File: config.mk
export PLATFORM = ihp-sg13g2
export DESIGN_NAME = fetch_predict
export DESIGN_NICKNAME = d
export VERILOG_FILES = /design/src/rtl/bp_pkg.sv /design/src/rtl/btb_table.sv /design/src/rtl/fetch_predict.sv
export SDC_FILE = /design/constraint.sdc
export NUM_CORES = 2
export LEC_CHECK = 0
export BUFFER_PORTS_ARGS = -buffer_cell sg13g2_buf_2
export CAP_MARGIN = 20
export CORE_MARGIN = 20
export CORE_UTILIZATION = 60
export CTS_CLUSTER_DIAMETER = 120
export DETAILED_ROUTE_END_ITERATION = 7
export GPL_TIMING_DRIVEN = 0
export PLACE_DENSITY = 0.82
export SYNTH_ARGS = -nofsm -noshare
export SYNTH_HDL_FRONTEND = slang
export SYNTH_SLANG_ARGS = --single-unit
File: constraint.sdc
create_clock -name CLK -period 5.25 [get_ports CLK]
set_input_delay 1.05 -clock CLK [delete_from_list [all_inputs] [get_ports CLK]]
set_output_delay 1.05 -clock CLK [all_outputs]
set_load 0.02 [all_outputs]
File: src/rtl/bp_pkg.sv
// bp_pkg: shared definitions for the fetch-stage branch predictor.
//   ctr_t            2-bit direction counter encodings (SNT/WNT/WT/ST)
//   CTR_RESET        counter value after reset (weakly not-taken)
//   CTR_ALLOC        counter value given to a freshly allocated entry
//   DEFAULT_RESET_PC default fetch address after reset
package bp_pkg;

  typedef enum logic [1:0] {
    SNT = 2'b00,
    WNT = 2'b01,
    WT  = 2'b10,
    ST  = 2'b11
  } ctr_t;

  localparam ctr_t        CTR_RESET        = WNT;
  localparam ctr_t        CTR_ALLOC        = WT;
  localparam logic [31:0] DEFAULT_RESET_PC = 32'hBFC0_0000;

endpackage

File: src/rtl/btb_table.sv
// btb_table: direct-mapped branch target buffer with 2-bit direction counters.
// One combinational read port (lookup) and one synchronous write port (training).
// Ports:
//   clk, rst_n            clock, asynchronous active-low reset
//   rd_idx, rd_tag        lookup index/tag of the current fetch PC
//   rd_taken              lookup hit and counter predicts taken
//   rd_target             stored target of the indexed entry
//   wr_en                 training strobe
//   wr_idx, wr_tag        index/tag of the resolved branch
//   wr_taken, wr_target   resolved direction and target
module btb_table
  import bp_pkg::*;
#(
  parameter int ENTRIES = 16,
  parameter int IDX_W   = $clog2(ENTRIES),
  parameter int TAG_W   = 30 - IDX_W
) (
  input  logic             clk,
  input  logic             rst_n,
  input  logic [IDX_W-1:0] rd_idx,
  input  logic [TAG_W-1:0] rd_tag,
  output logic             rd_taken,
  output logic [31:0]      rd_target,
  input  logic             wr_en,
  input  logic [IDX_W-1:0] wr_idx,
  input  logic [TAG_W-1:0] wr_tag,
  input  logic             wr_taken,
  input  logic [31:0]      wr_target
);

  logic             valid  [ENTRIES];
  logic [TAG_W-1:0] tagmem [ENTRIES];
  logic [31:0]      target [ENTRIES];
  ctr_t             ctr    [ENTRIES];

  logic             wr_hit;

  function automatic ctr_t sat_inc(input ctr_t c);
    return (c == ST) ? ST : ctr_t'(c + 2'd1);
  endfunction

  function automatic ctr_t sat_dec(input ctr_t c);
    return (c == SNT) ? SNT : ctr_t'(c - 2'd1);
  endfunction

  // Lookup reads the arrays directly, so a same-cycle write is not seen
  // until the following cycle (read-before-write).
  assign rd_taken  = valid[rd_idx] && (tagmem[rd_idx] == rd_tag) && ctr[rd_idx][1];
  assign rd_target = target[rd_idx];

  assign wr_hit = valid[wr_idx] && (tagmem[wr_idx] == wr_tag);

  always_ff @(posedge clk or negedge rst_n) begin
    if (!rst_n) begin
      for (int i = 0; i < ENTRIES; i++) begin
        valid[i]  <= 1'b0;
        tagmem[i] <= '0;
        target[i] <= '0;
        ctr[i]    <= CTR_RESET;
      end
    end else if (wr_en) begin
      if (wr_hit) begin
        if (wr_taken) begin
          ctr[wr_idx]    <= sat_inc(ctr[wr_idx]);
          target[wr_idx] <= wr_target;
        end else begin
          ctr[wr_idx]    <= sat_dec(ctr[wr_idx]);
        end
      end else if (wr_taken) begin
        // Miss on a taken branch: evict whatever occupies the slot.
        valid[wr_idx]  <= 1'b1;
        tagmem[wr_idx] <= wr_tag;
        target[wr_idx] <= wr_target;
        ctr[wr_idx]    <= CTR_ALLOC;
      end
    end
  end

endmodule

File: src/rtl/fetch_predict.sv
// fetch_predict: instruction-fetch stage with integrated BTB prediction.
// Ports:
//   CLK, RESET                clock, asynchronous active-low reset
//   STALL                     holds the PC (redirect still wins)
//   Instr_Addr_OUT            instruction-memory address (= PC)
//   Instr_Data_IN             instruction-memory read data
//   Instr1_IF, Instr_PC_IF,
//   Instr_PC_Plus4_IF         to the IF/ID register
//   Pred_Taken_IF,
//   Pred_Next_PC_IF           prediction for the instruction at PC
//   Redirect_Valid/_PC        misprediction redirect from EXE
//   Update_Valid/_PC/_Taken/
//   _Target                   predictor training from EXE
//   Mispredict_Count          number of redirect cycles since reset
module fetch_predict
  import bp_pkg::*;
#(
  parameter int          BTB_ENTRIES = 16,
  parameter logic [31:0] RESET_PC    = DEFAULT_RESET_PC
) (
  input  logic        CLK,
  input  logic        RESET,
  input  logic        STALL,
  output logic [31:0] Instr_Addr_OUT,
  input  logic [31:0] Instr_Data_IN,
  output logic [31:0] Instr1_IF,
  output logic [31:0] Instr_PC_IF,
  output logic [31:0] Instr_PC_Plus4_IF,
  output logic        Pred_Taken_IF,
  output logic [31:0] Pred_Next_PC_IF,
  input  logic        Redirect_Valid,
  input  logic [31:0] Redirect_PC,
  input  logic        Update_Valid,
  input  logic [31:0] Update_PC,
  input  logic        Update_Taken,
  input  logic [31:0] Update_Target,
  output logic [31:0] Mispredict_Count
);

  localparam int IDX_W = $clog2(BTB_ENTRIES);
  localparam int TAG_W = 30 - IDX_W;

  logic [31:0] pc;
  logic [31:0] pc_plus4;
  logic [31:0] btb_target;
  logic        btb_taken;
  logic [31:0] mispredict_cnt;

  // Update addresses are word-aligned by construction; their low bits carry no index/tag.
  logic unused_update_lsb;
  assign unused_update_lsb = ^Update_PC[1:0];

  btb_table #(
    .ENTRIES (BTB_ENTRIES),
    .IDX_W   (IDX_W),
    .TAG_W   (TAG_W)
  ) u_btb (
    .clk       (CLK),
    .rst_n     (RESET),
    .rd_idx    (pc[IDX_W+1:2]),
    .rd_tag    (pc[31:IDX_W+2]),
    .rd_taken  (btb_taken),
    .rd_target (btb_target),
    .wr_en     (Update_Valid),
    .wr_idx    (Update_PC[IDX_W+1:2]),
    .wr_tag    (Update_PC[31:IDX_W+2]),
    .wr_taken  (Update_Taken),
    .wr_target (Update_Target)
  );

  assign pc_plus4          = pc + 32'd4;
  assign Instr_Addr_OUT    = pc;
  assign Instr1_IF         = Instr_Data_IN;
  assign Instr_PC_IF       = pc;
  assign Instr_PC_Plus4_IF = pc_plus4;
  assign Pred_Taken_IF     = btb_taken;
  assign Pred_Next_PC_IF   = btb_taken ? btb_target : pc_plus4;
  assign Mispredict_Count  = mispredict_cnt;

  // Redirect beats stall: a misprediction must flush even a frozen front end.
  always_ff @(posedge CLK or negedge RESET) begin
    if (!RESET) begin
      pc             <= RESET_PC;
      mispredict_cnt <= '0;
    end else begin
      if (Redirect_Valid) begin
        pc             <= Redirect_PC;
        mispredict_cnt <= mispredict_cnt + 32'd1;
      end else if (!STALL) begin
        pc <= Pred_Next_PC_IF;
      end
    end
  end

endmodule

==> flow_metrics.py <==
metrics = {
    "clock_network": {
        "cts_max_level": 5,
        "cts.clk_slew.worst_paths_ns": 0.02,
        "clock_latency_ns": 0.41,
        "cts_hold_buf": 0,
        "root_buffer": "buf_16",
        "cts_tree": "built",
        "cts-buffers-inserted": 180,
        "clock_sinks": 1040,
        "clockBufferDepth": 4,
    },
    "critical_path": {
        "critPathLaunchType": "primary input",
        "reg2reg_slack_ns": 1.25,
        "crit_required_ns": 5.53,
        "path_class": "in -> reg",
        "cp-endpoint": "u_btb.tagmem[127]",
        "path_max_fanout": 8,
        "r2r_cells": 15,
        "cp.arrival_ns": 5.61,
        "end_kind": "register",
        "startpoint": "Update_PC[5]",
        "worstReg2RegEnd": "Instr_Addr_OUT[2]",
        "rr_startpoint": "Instr_Addr_OUT[3]",
    },
    "finish": {
        "final_core_util_pct": 69.7,
        "layout_common_cells": "dfrbpq_1, mux2_1, buf_1",
        "antenna_cells": 0,
        "fillers": 6161,
        "final_layout_size_suffix_gt1_share_pct": 13.6,
        "nets": 4750,
        "final_common_cell": "dfrbpq_1",
        "final_cell_area_um2": 111000,
        "syn2layout_area_growth_pct": 14.4,
        "fin_cells": 4619,
    },
    "min_path": {
        "hold_class": "reg -> reg",
    },
    "pwr": {
        "p_total_mw": 24.6,
        "vdd_drop_max_uv": 2770,
        "p_leak_nw": 4040,
        "power_per_cell_area_nw_per_um2": 221,
    },
    "sta": {
        "fmax_ghz": 0.188,
        "setup_viol": 30,
        "layout_min_cycle_time_ns": 5.33,
        "final_hold_viol_count": 0,
        "worst_pin_slew_ns": 1.03,
        "fin_skew_ns": 0.0187,
        "finalMaxSlewViolations": 0,
        "fin_ws_ns": -0.0799,
        "rsz0062_at_grt": "no",
        "max_slew_margin_pct": 59.1,
        "finalCritPeriodShare_pct": 102,
        "drv_fanout": 1,
    },
    "synth": {
        "synth_area_um2": 97400,
        "yosysUniqueCellTypes": 33,
        "synth_top_area_share_pct": 52.3,
        "avgSynthCellArea_um2": 26.1,
        "ys_ff_latch": 1040,
        "ys_seq_area_share_pct": 52.3,
        "synthCells": 3727,
        "yosys-top-cells-area": "dfrbpq_1, mux2_1, mux4_1, buf_1, buf_8",
        "yosys.area.top_type": "dfrbpq_1",
        "yosysWarnings": 1,
        "synth_nets": 3861,
    },
    "run": {
        "cap_violations": 0,
    },
    "place": {
        "placed_cells": 4433,
        "port_buffers": 227,
        "gp_congestion": 0.565,
        "placement.cell_area_um2": 103000,
        "place_hpwl_um": 199000,
    },
    "grt": {
        "grt_pass1_vias": 37600,
        "grt_overflow": 0,
        "grt_first_pass_wirelength_um": 355000,
        "grt_usage_pct": 16.6,
        "antenna_found_initial": 1,
        "grt_max_degree": 17,
    },
    "detailed_routing": {
        "num_vias": 37500,
        "highest_layer": "Metal5",
        "routed_wl_um": 259000,
        "wl_per_cell_um": 56.0,
        "route.metal4.wl_um": 20600,
        "postRouteAntennaNets": 0,
        "viasPerCell": 8.11,
        "drt_first_pass_iters": 5,
        "drt-metal2-wl_um": 118000,
        "drt-initial-drc-count": 3315,
        "drc_errors": 0,
        "wl_metal3_um": 119000,
    },
    "outcome": {
        "violations": "fanout limit, setup timing",
        "status": "finished, violations left",
    },
    "floorplanning": {
        "die_h_um": 443,
        "die-area_um2": 196000,
        "core_um2": 160000,
        "die_x_um": 443,
        "tap_cells": 0,
        "rows": 105,
        "start_util_pct": 60.9,
        "io_pins": 327,
    },
}
## synthesized netlist by cell type
master    instances
mux4_1          403
dfrbpq_1       1040
nor3_1           59
xor2_1           31
and4_1            7
a21o_1            9
inv_1           136
and3_1            3
inv_2             2
nor4_1           10
or2_1            13
o21ai_1          39
a21oi_1          35
or3_1             2
nor3_2            2
and2_1           24
nand3b_1          2
nor2_1           57
nand2_1          56
nand2b_1         37
buf_4            48
nand4_1          21
mux2_1         1025
nor2b_1          16
nand3_1          37
a22oi_1          45
buf_8            74
nor4_2            2
buf_1           334
a221oi_1         32
xnor2_1          81
buf_2            44
nor2_2            1
## worst min path at each step
stage / cells after the start / slack, ns / end / startpoint
after detailed placement: 1 / 0.28 / Mispredict_Count[11] / Mispredict_Count[11]
final: 1 / 0.29 / Mispredict_Count[2] / Mispredict_Count[2]
after global placement: 1 / 0.27 / Mispredict_Count[31] / Mispredict_Count[31]
after global routing: 1 / 0.30 / Mispredict_Count[11] / Mispredict_Count[11]
after floorplan: 2 / 0.26 / u_btb.ctr[12] / u_btb.ctr[12]
after CTS: 1 / 0.29 / Mispredict_Count[11] / Mispredict_Count[11]
## logic make-up (layout without fill, tap and decap cells)
family / count (synthesis) / count (layout) / synth area share, %
compound gates: 160 / 160 / 1.78
xor+xnor: 112 / 112 / 1.67
buf+inv: 638 / 1530 / 6.18
flops: 1040 / 1040 / 52.3
mux: 1428 / 1428 / 34.9
simple gates: 349 / 349 / 3.21
## metal layers
metal	vias to the layer above	track usage (%)
Metal4	99	2.15
Metal1	16700	-
Metal5	-	0.272
Metal3	2022	27.3
Metal2	18700	37.6
## metrics by stage
step | TNS (ns) | hold slack, ns | setup WS (ns)
floorplan | 0 | 0.263 | 2.14
global placement | -8396.03 | 0.270 | -8.69
detailed placement | -109.35 | 0.284 | -0.600
CTS | 0 | 0.291 | 0.0233
global route | 0 | 0.300 | 0.00209
finish | -1.69 | 0.290 | -0.0799
## area by class of cell
class / count / area [um2] / area share (%)
Sequential cell: 1040 / 50900 / 45.7
Multi-Input combinational cell: 2049 / 40500 / 36.3
Clock buffer: 185 / 8370 / 7.51
Timing Repair Buffer: 707 / 5610 / 5.04
Buffer: 500 / 5270 / 4.73
Inverter: 138 / 758 / 0.681
## report_power, final
part           switching, mW  internal [mW]  total, mW
clock                   2.55           5.11       7.67
sequential             0.669           12.6       13.2
combinational           1.66           1.99       3.66
total                   4.89           19.7       24.6
## registers in the layout (all words and copies together), names as in the netlist
register and flops:
Instr_Addr_OUT 32, Mispredict_Count 32, u_btb.ctr 32, u_btb.tagmem 416, u_btb.target 512, u_btb.valid 16
## critical path, stage by stage
cell,delay [ns]
buf_4,0.08
inv_1,0.05
buf_8,0.09
buf_2,0.28
buf_8,0.16
buf_1,0.35
buf_4,0.24
buf_1,0.35
mux4_1,0.34
xnor2_1,0.22
nand2_1,0.10
nor3_1,0.19
nand3_1,0.30
buf_4,0.18
buf_8,0.08
buf_1,0.13
nand2_1,0.08
buf_8,0.09
buf_1,0.42
buf_8,0.20
buf_1,0.35
mux2_1,0.25
## what timing repair did
action                     CTS  global route
setup endpoints to repair  154           158
setup buffers                0             0
gates resized for setup     28            16
(Power assumes the default switching activity.)
